## src/rtl/am25ls_piso_shifter_pkg.sv

```systemverilog
// Shared definitions for the PISO shifter: FSM encodings and counter width.
package am25ls_piso_shifter_pkg;

    typedef enum logic [1:0] {
        ST_IDLE  = 2'b00,
        ST_SHIFT = 2'b01,
        ST_DONE  = 2'b10
    } state_t;

    // Bits needed to hold WIDTH-1; never less than one bit.
    function automatic int cnt_w(input int width);
        return (width < 2) ? 1 : $clog2(width);
    endfunction

endpackage

```

## src/rtl/am25ls_piso_shifter_bitcnt.sv

```systemverilog
// Loadable down-counter that tracks the remaining bits of the word in flight.
module am25ls_bitcnt #(
    parameter int CNT_W = 3
) (
    input  logic             clk,
    input  logic             clr_,
    input  logic             ld,
    input  logic [CNT_W-1:0] ld_val,
    input  logic             en,
    output logic [CNT_W-1:0] cnt,
    output logic             zero
);

    logic [CNT_W-1:0] cnt_reg;

    // Saturates at zero so a stray enable never wraps the count.
    always_ff @(posedge clk or negedge clr_) begin
        if (!clr_) begin
            cnt_reg <= '0;
        end else if (ld) begin
            cnt_reg <= ld_val;
        end else if (en && (cnt_reg != '0)) begin
            cnt_reg <= cnt_reg - 1'b1;
        end
    end

    assign cnt  = cnt_reg;
    assign zero = (cnt_reg == '0);

endmodule

```

## src/rtl/am25ls_piso_shifter.sv

```systemverilog
// Parallel-in/serial-out shifter with held complementary copy of the loaded word.
module am25ls_piso_shifter
    import am25ls_piso_shifter_pkg::*;
#(
    parameter int WIDTH = 6
) (
    input  logic             clk,
    input  logic             clr_,
    input  logic [WIDTH-1:0] d,
    input  logic             load_,
    input  logic             msb_first,
    output logic             ser_out,
    output logic             busy,
    output logic             done,
    output logic [WIDTH-1:0] q,
    output logic [WIDTH-1:0] q_
);

    localparam int CNT_W = cnt_w(WIDTH);
    localparam logic [CNT_W-1:0] LAST_BIT = CNT_W'(WIDTH - 1);

    state_t           state_reg;
    state_t           state_next;
    logic [WIDTH-1:0] sr_reg;
    logic [WIDTH-1:0] q_reg;
    logic             dir_reg;
    logic [CNT_W-1:0] cnt;
    logic             cnt_zero;
    logic             load_accept;

    // Loads are honoured only when no word is in flight.
    assign load_accept = !load_ && ((state_reg == ST_IDLE) || (state_reg == ST_DONE));

    am25ls_bitcnt #(
        .CNT_W (CNT_W)
    ) u_bitcnt (
        .clk    (clk),
        .clr_   (clr_),
        .ld     (load_accept),
        .ld_val (LAST_BIT),
        .en     (state_reg == ST_SHIFT),
        .cnt    (cnt),
        .zero   (cnt_zero)
    );

    always_ff @(posedge clk or negedge clr_) begin
        if (!clr_) begin
            state_reg <= ST_IDLE;
        end else begin
            state_reg <= state_next;
        end
    end

    always_comb begin
        state_next = ST_IDLE;
        case (state_reg)
            ST_IDLE:  state_next = load_ ? ST_IDLE : ST_SHIFT;
            ST_SHIFT: state_next = cnt_zero ? ST_DONE : ST_SHIFT;
            ST_DONE:  state_next = load_ ? ST_IDLE : ST_SHIFT;
            default:  state_next = ST_IDLE;
        endcase
    end

    always_comb begin
        busy = 1'b0;
        done = 1'b0;
        case (state_reg)
            ST_SHIFT: busy = 1'b1;
            ST_DONE:  done = 1'b1;
            default: ;
        endcase
    end

    // Shift register is flushed on the final bit so ser_out idles low.
    always_ff @(posedge clk or negedge clr_) begin
        if (!clr_) begin
            sr_reg  <= '0;
            q_reg   <= '0;
            dir_reg <= 1'b0;
        end else if (load_accept) begin
            sr_reg  <= d;
            q_reg   <= d;
            dir_reg <= msb_first;
        end else if (state_reg == ST_SHIFT) begin
            if (cnt_zero) begin
                sr_reg <= '0;
            end else if (dir_reg) begin
                sr_reg <= sr_reg << 1;
            end else begin
                sr_reg <= sr_reg >> 1;
            end
        end
    end

    assign ser_out = dir_reg ? sr_reg[WIDTH-1] : sr_reg[0];
    assign q       = q_reg;
    assign q_      = ~q_reg;

endmodule

```

## config.mk

```make
export PLATFORM = ihp-sg13g2
export DESIGN_NAME = am25ls_piso_shifter
export DESIGN_NICKNAME = d
export VERILOG_FILES = /design/src/rtl/am25ls_piso_shifter_pkg.sv /design/src/rtl/am25ls_piso_shifter_bitcnt.sv /design/src/rtl/am25ls_piso_shifter.sv
export SDC_FILE = /design/constraint.sdc
export NUM_CORES = 1
export LEC_CHECK = 0
export BUFFER_PORTS_ARGS = -buffer_cell sg13g2_buf_2
export CAP_MARGIN = 0
export CORE_AREA = 24 24 87 90
export DETAILED_ROUTE_END_ITERATION = 16
export DIE_AREA = 0 0 111 114
export PLACE_DENSITY_LB_ADDON = 0.3
export SLEW_MARGIN = 40
export SYNTH_ARGS = -nofsm -noshare
export SYNTH_HDL_FRONTEND = slang
export SYNTH_SLANG_ARGS = --single-unit
```

## constraint.sdc

```tcl
create_clock -name clk -period 0.8 [get_ports clk]
set_input_delay 0.08 -clock clk [delete_from_list [all_inputs] [get_ports clk]]
set_output_delay 0.08 -clock clk [all_outputs]
set_load 0.01 [all_outputs]
```

==> results by group, run 1 <==
Timing
  – Setup TNS: 0 ns
  – Fin crit period: 0.768 ns
  – Final setup vio count: 0
  – Unrepaired setup endpoints after global routing: true
  – F_max: 1300 MHz
  – Final period utilization: 0.960
  – Max-slew violation count: 0
  – Worst-margin pin slew: 0.150 ns
  – Max-fanout violation count: 0
  – Final Hold Vio Count: 0
  – Clk_skew: between 0.009 and 0.01 ns
  – Relative slew slack: 0.940

Synth
  – Synthesized netlist net count: 99
  – Main combinational cell family by area after synthesis: compound AO/OA/AOI/OAI gates
  – Yosys warns: 1
  – Top cell type by total area after synthesis: dfrbpq_1
  – Mapped Cells: 89
  – Synth Area per Inst: about 19 um^2
  – Most frequent cell after synthesis: dfrbpq_1
  – Synthesized flop and latch total: 18
  – Synth Cell Area: roughly 0.0017 mm^2
  – Synth top area cells: dfrbpq_1 (53%), mux2_2 (8.4%), o21ai_1 (7.1%)
  – Register area share after synthesis: 0.529
  – Top cell type's share of synthesized area: 0.529
  – Post-synthesis cell type count: 22
  – Top_reg_cell synth: dfrbpq_1
  – Post-synthesis simple-gate area fraction: 0.132
  – Compound-Gate Fraction of Synth Area: 0.145
  – Mux share of post-synthesis cell area: 0.117
  – Post-synth top cells: dfrbpq_1 (18), o21ai_1 (13), inv_1 (7), mux2_2 (7)
  – XOR/XNOR Fraction of Synth Area: 0

Drt
  – WL final: 3140 um
  – DR iter-0 viols: 82
  – Vias: 737
  – Vias/cell: approximately 6
  – Detailed-route DRC error count: 0
  – ANT nets after route: 0
  – DR WL/cell: 24.9 um
  – Router iterations before antenna repair: 4

Pwr
  – Static leakage: 124 nW
  – Sequential fraction of design power: 0.551
  – Clk pwr share: 0.093
  – Pwr dens: 1840 mW/mm^2
  – Peak supply drop: roughly 0.01 V
  – Total Power: 3.65 mW
  – Comb pwr share: 0.355
  – Internal power: 2.61 mW
  – Sw Pwr: around 1.0 mW
  – Sw Share: 0.285

Die
  – Die area: ~0.013 mm^2
  – Die W: 111 um
  – Io pins: 25
  – Cell Rows: 16
  – Tap Count: 0
  – Die height: 114 um
  – Core area: approximately 0.0038 mm^2
  – Initial cell density of the core: 0.438

Clock tree
  – CTS tree: done
  – Max H-tree Level: 2
  – Clock root buffer: buf_2
  – Num Clock Sinks: 18
  – CTS Buffer Depth: 2
  – Hold Buf Count CTS: 0
  – Worst-Skew Late Latency: 0.20 ns
  – Clk pin slew, worst setup/hold paths: about 0.060 ns
  – CTS buffer count: 5

Setup path
  – R2r worst-path depth: 5
  – CP arrival: 0.86 ns
  – Setup Crit Path Kind: reg2reg
  – Crit-path max FO: 8
  – Crit path required time: about 0.89 ns
  – Setup crit start kind: flip-flop
  – Worst setup EP type: flip-flop

GRT
  – Global-route wire length before repair: 4860 um
  – GRT Residual Overflow: 0
  – Antenna violations before repair: 0
  – Largest net degree at the start of global routing: 9
  – GRT Total Usage: 0.0373
  – Vias in the first global route: between 700 and 800

Layout
  – Layout Cells excl Fill: around 130
  – Nets@finish: between 100 and 150
  – P&R area growth vs syn: 18.7%
  – Finished layout cell area: approximately 0.002 mm^2
  – ANT cells: 0
  – Final design utilization: 0.520
  – Multi-input logic area: 668 um^2
  – Reg area: 891 um^2
  – Share of layout cells above drive strength 1: 0.413
  – Fill cells: around 230

Placement
  – Placed Cells: 115
  – IO buf count: 24
  – Dpl cell area: 0.00187 mm^2
  – Hpwl dp: 2380 um
  – RD Place Congestion: 0.478

Worst hold path
  – Min-delay worst type: in2reg
  – Hold path depth: 3

Job
  – Maxcap violations: 0

Status
  – Status: finished clean
[metal layers]
metal	track usage	up-vias	wire (um)
Metal2	0.0987	329	1750
Metal5	0	-	0
Metal4	0	0	92
Metal3	0.0563	18	1300
Metal1	-	390	-
[cells by family after synthesis]
| logic type | count (synthesis) |
|---|---|
| buffers and inverters | 12 |
| multiplexers | 10 |
| flip-flops | 18 |
| AND/OR/NAND/NOR | 24 |
| AO/OA/AOI/OAI | 25 |
[area by class of cell]
| type | count | share of cell area |
|---|---|---|
| clock buffers | 5 | 0.0229 |
| clock inverters | 2 | 0.00550 |
| inverters | 8 | 0.0229 |
| multi-input cells | 59 | 0.338 |
| flip-flops and latches | 18 | 0.450 |
| repair buffers | 34 | 0.161 |
[power groups by stage]
stage	sequential, mW	clock, mW	combinational [mW]
floorplan	1.97	0	0.787
global placement	1.99	0	1.24
detailed placement	2.00	0	1.25
CTS	1.98	0.345	1.28
global route	2.05	0.389	1.45
finish	2.01	0.340	1.30
[cells in the final DEF (no fill, tap or decap), drive strengths merged, types with 4 or more instances in the layout]
master,instances
buf,39
dfrbpq,18
o21ai,13
inv,10
mux2,10
nand2,7
a22oi,6
nor2b,6
a21oi,5
nand2b,4
[worst max-delay path, stage by stage, from the launching register on]
cell and delay (ns):
dfrbpq_2 0.20, nand2b_2 0.12, inv_2 0.05, nand2b_2 0.14
buf_1 0.11, nand2b_1 0.04
[per-stage QoR]
stage / hold slack [ns] / setup slack [ns]
floorplan: 0.169 / 0.122
global placement: 0.248 / 0.0255
detailed placement: 0.251 / 0.0219
CTS: 0.0374 / 0.00548
global route: 0.0231 / -0.0282
finish: 0.0408 / 0.0323
[worst paths after layout]
kind,start,to,slack [ns]
worst max-delay path,state_reg[1],state_reg[0],0.03
worst min-delay path,d[0],q[0],0.04
worst max register to register,state_reg[1],state_reg[0],0.03
worst min register to register,u_bitcnt.cnt[2],state_reg[1],0.31
max in group asynchronous,clr_,dir_reg,0.53
min in group asynchronous,clr_,state_reg[0],0.06
[repair_timing]
item	CTS	global route
setup endpoints to repair	6	11
gates resized for setup	0	7
pin swaps	0	2
setup buffers	2	2
(Power assumes the default switching activity.)
==> run 2, diff against run 1 <==
--- a/config.mk
+++ b/config.mk
@@ -10,7 +10,8 @@
 export CORE_AREA = 24 24 87 90
 export DETAILED_ROUTE_END_ITERATION = 16
 export DIE_AREA = 0 0 111 114
-export PLACE_DENSITY_LB_ADDON = 0.3
+export PLACE_DENSITY = 0.67
+export SETUP_SLACK_MARGIN = 0.4
 export SLEW_MARGIN = 40
 export SYNTH_ARGS = -nofsm -noshare
 export SYNTH_HDL_FRONTEND = slang
==> results by group, run 2 (synthesis results as in run 1) <==
Die
  – Die area: 0.0127 mm^2 (unchanged)
  – Io pins: 25 (unchanged)
  – Tap Count: 0 (unchanged)
  – Die W: 111 um (unchanged)
  – Core area: 0.00380 mm^2 (unchanged)
  – Die height: 114 um (unchanged)
  – Initial cell density of the core: 0.438 (unchanged)
  – Cell Rows: 16 (unchanged)

Clock tree
  – Worst-Skew Late Latency: 0.19 ns (about the same)
  – Max H-tree Level: 2 (unchanged)
  – Num Clock Sinks: 18 (unchanged)
  – Clk pin slew, worst setup/hold paths: 0.06 ns (about the same)
  – CTS Buffer Depth: 2 (unchanged)
  – Hold Buf Count CTS: 0 (unchanged)
  – CTS tree: done
  – Clock root buffer: buf_2
  – CTS buffer count: 5 (unchanged)

Drt
  – WL final: 3880 um (+24%)
  – Detailed-route DRC error count: 0 (unchanged)
  – Vias/cell: 5.79 (-1.0%)
  – Vias: 828 (+12%)
  – Router iterations before antenna repair: 4 (unchanged)
  – DR iter-0 viols: 39 (-52%)
  – ANT nets after route: 0 (unchanged)
  – DR WL/cell: 27.1 um (+8.9%)

GRT
  – GRT Residual Overflow: 0 (unchanged)
  – Largest net degree at the start of global routing: 9 (unchanged)
  – Vias in the first global route: 843 (+17%)
  – Antenna violations before repair: 0 (unchanged)
  – GRT Total Usage: 0.0417 (+0.00444)
  – Global-route wire length before repair: 5510 um (+13%)

Timing
  – Max-fanout violation count: 0 (unchanged)
  – Final Hold Vio Count: 0 (unchanged)
  – Final period utilization: 0.964 (+0.00405)
  – Relative slew slack: 0.940 (about the same)
  – F_max: 1300 MHz (-0.42%)
  – Max-slew violation count: 0 (unchanged)
  – Clk_skew: 0.00465 ns (-0.00461 ns)
  – Fin crit period: 0.771 ns (+0.00324 ns)
  – Final setup vio count: 0 (unchanged)
  – Setup TNS: 0 ns (unchanged)
  – Unrepaired setup endpoints after global routing: true
  – Worst-margin pin slew: 0.150 ns (+0.000354 ns)

Job
  – Maxcap violations: 0 (unchanged)

Layout
  – Share of layout cells above drive strength 1: 0.497 (+0.0838)
  – Most common cell after layout, fill and taps aside: buf_2
  – Multi-input logic area: 675 um^2 (+1.1%)
  – P&R area growth vs syn: 42.2%
  – Fill cells: 189 (-16%)
  – Final design utilization: 0.623 (+0.103)
  – Most frequent cells in the layout: buf_2 (22), buf_1 (18), buf_8 (16)
  – Nets@finish: 153 (+13%)
  – ANT cells: 0 (unchanged)
  – Reg area: 900 um^2 (+1.0%)

Placement
  – RD Place Congestion: 0.547 (+14%)
  – IO buf count: 24 (unchanged)
  – Hpwl dp: 2700 um (+13%)

Setup path
  – Reg-to-reg setup timing slack: 0.03 ns (about the same)
  – Worst Path Buf+Inv: 1 (-1)
  – Reg2Reg Capture Point: sr_reg[3]
  – Crit-path cells: nand2b_2 > inv_2 > nand2b_2 > o21ai_1
  – Setup crit start kind: flip-flop
  – Reg2reg start: state_reg[1]
  – Cell family with most CP delay: simple AND/OR/NAND/NOR gates
  – Cell mode on critical path: nand2b_2
  – R2r worst-path depth: 4 (-1)
  – Worst setup EP type: flip-flop
  – Setup Crit Path Kind: reg2reg
  – Crit-path max FO: 8 (unchanged)
  – Max incr delay on CP: 0.20 ns (about the same)
  – CP arrival: 0.82 ns (-0.04 ns)
  – Crit path required time: 0.85 ns (-0.04 ns)
  – Slowest-stage cell, CP: dfrbpq_2

Worst hold path
  – Worst Hold Launch: d[0]
  – Min-delay worst type: in2reg
  – Hold path depth: 3 (unchanged)
  – Hold Path End: q[0]

Pwr
  – Pwr dens: 1900 mW/mm^2 (+3.1%)
  – Peak supply drop: 0.0191 V (+87%)
  – Static leakage: 111 nW (-11%)

Status
  – Status: finished clean
run 2: what timing repair did:
item,in CTS,in global routing
setup buffers,16,2
pin swaps,1,2
setup endpoints to repair,33,33
gates resized for setup,18,26
run 2: how the worst max path moves through the flow:
stage / cells after the start / to / from
after floorplan: 3 / u_bitcnt.cnt[2] / state_reg[1]
after global placement: 5 / sr_reg[2] / load_
after detailed placement: 5 / sr_reg[2] / load_
after CTS: 4 / sr_reg[3] / state_reg[0]
after global routing: 4 / sr_reg[3] / state_reg[1]
final: 4 / sr_reg[3] / state_reg[1]
run 2: tightest hold or removal path, delay by kind of cell:
family	cells	cell delay [ns]
buf+inv	1	0.07
simple gates	1	0.03
compound gates	1	0.04
run 2: where the power goes:
part	switching [mW]	internal, mW	total, mW
clock network	0.194	0.132	0.326
registers	0.286	1.82	2.11
logic	0.804	1.26	2.07
total	1.28	3.22	4.50
run 2: per-layer routing:
metal / wire, um / global-route usage
Metal5: 0 / 0
Metal4: 67 / 0
Metal3: 1680 / 0.0625
Metal2: 2130 / 0.111
run 2: layout make-up:
class,instances,area share
clock buffers,5,0.0192
clock inverters,2,0.00460
inverters,8,0.0314
multi-input cells,59,0.285
flip-flops and latches,18,0.380
repair buffers,51,0.280
run 2: through the flow:
stage / total power, mW / area, um^2 / hold slack, ns / setup slack (ns) / instances
after global placement: 3.22 / 1880 / 0.256 / 0.0644 / 118
final: 4.50 / 2370 / 0.0642 / 0.0291 / 143
after CTS: 4.10 / 2200 / 0.0573 / 0.0350 / 141
after global routing: 4.72 / 2370 / 0.0547 / 0.00148 / 143
after floorplan: 2.81 / 1690 / 0.173 / 0.138 / 89
after detailed placement: 3.28 / 1880 / 0.256 / 0.0393 / 118
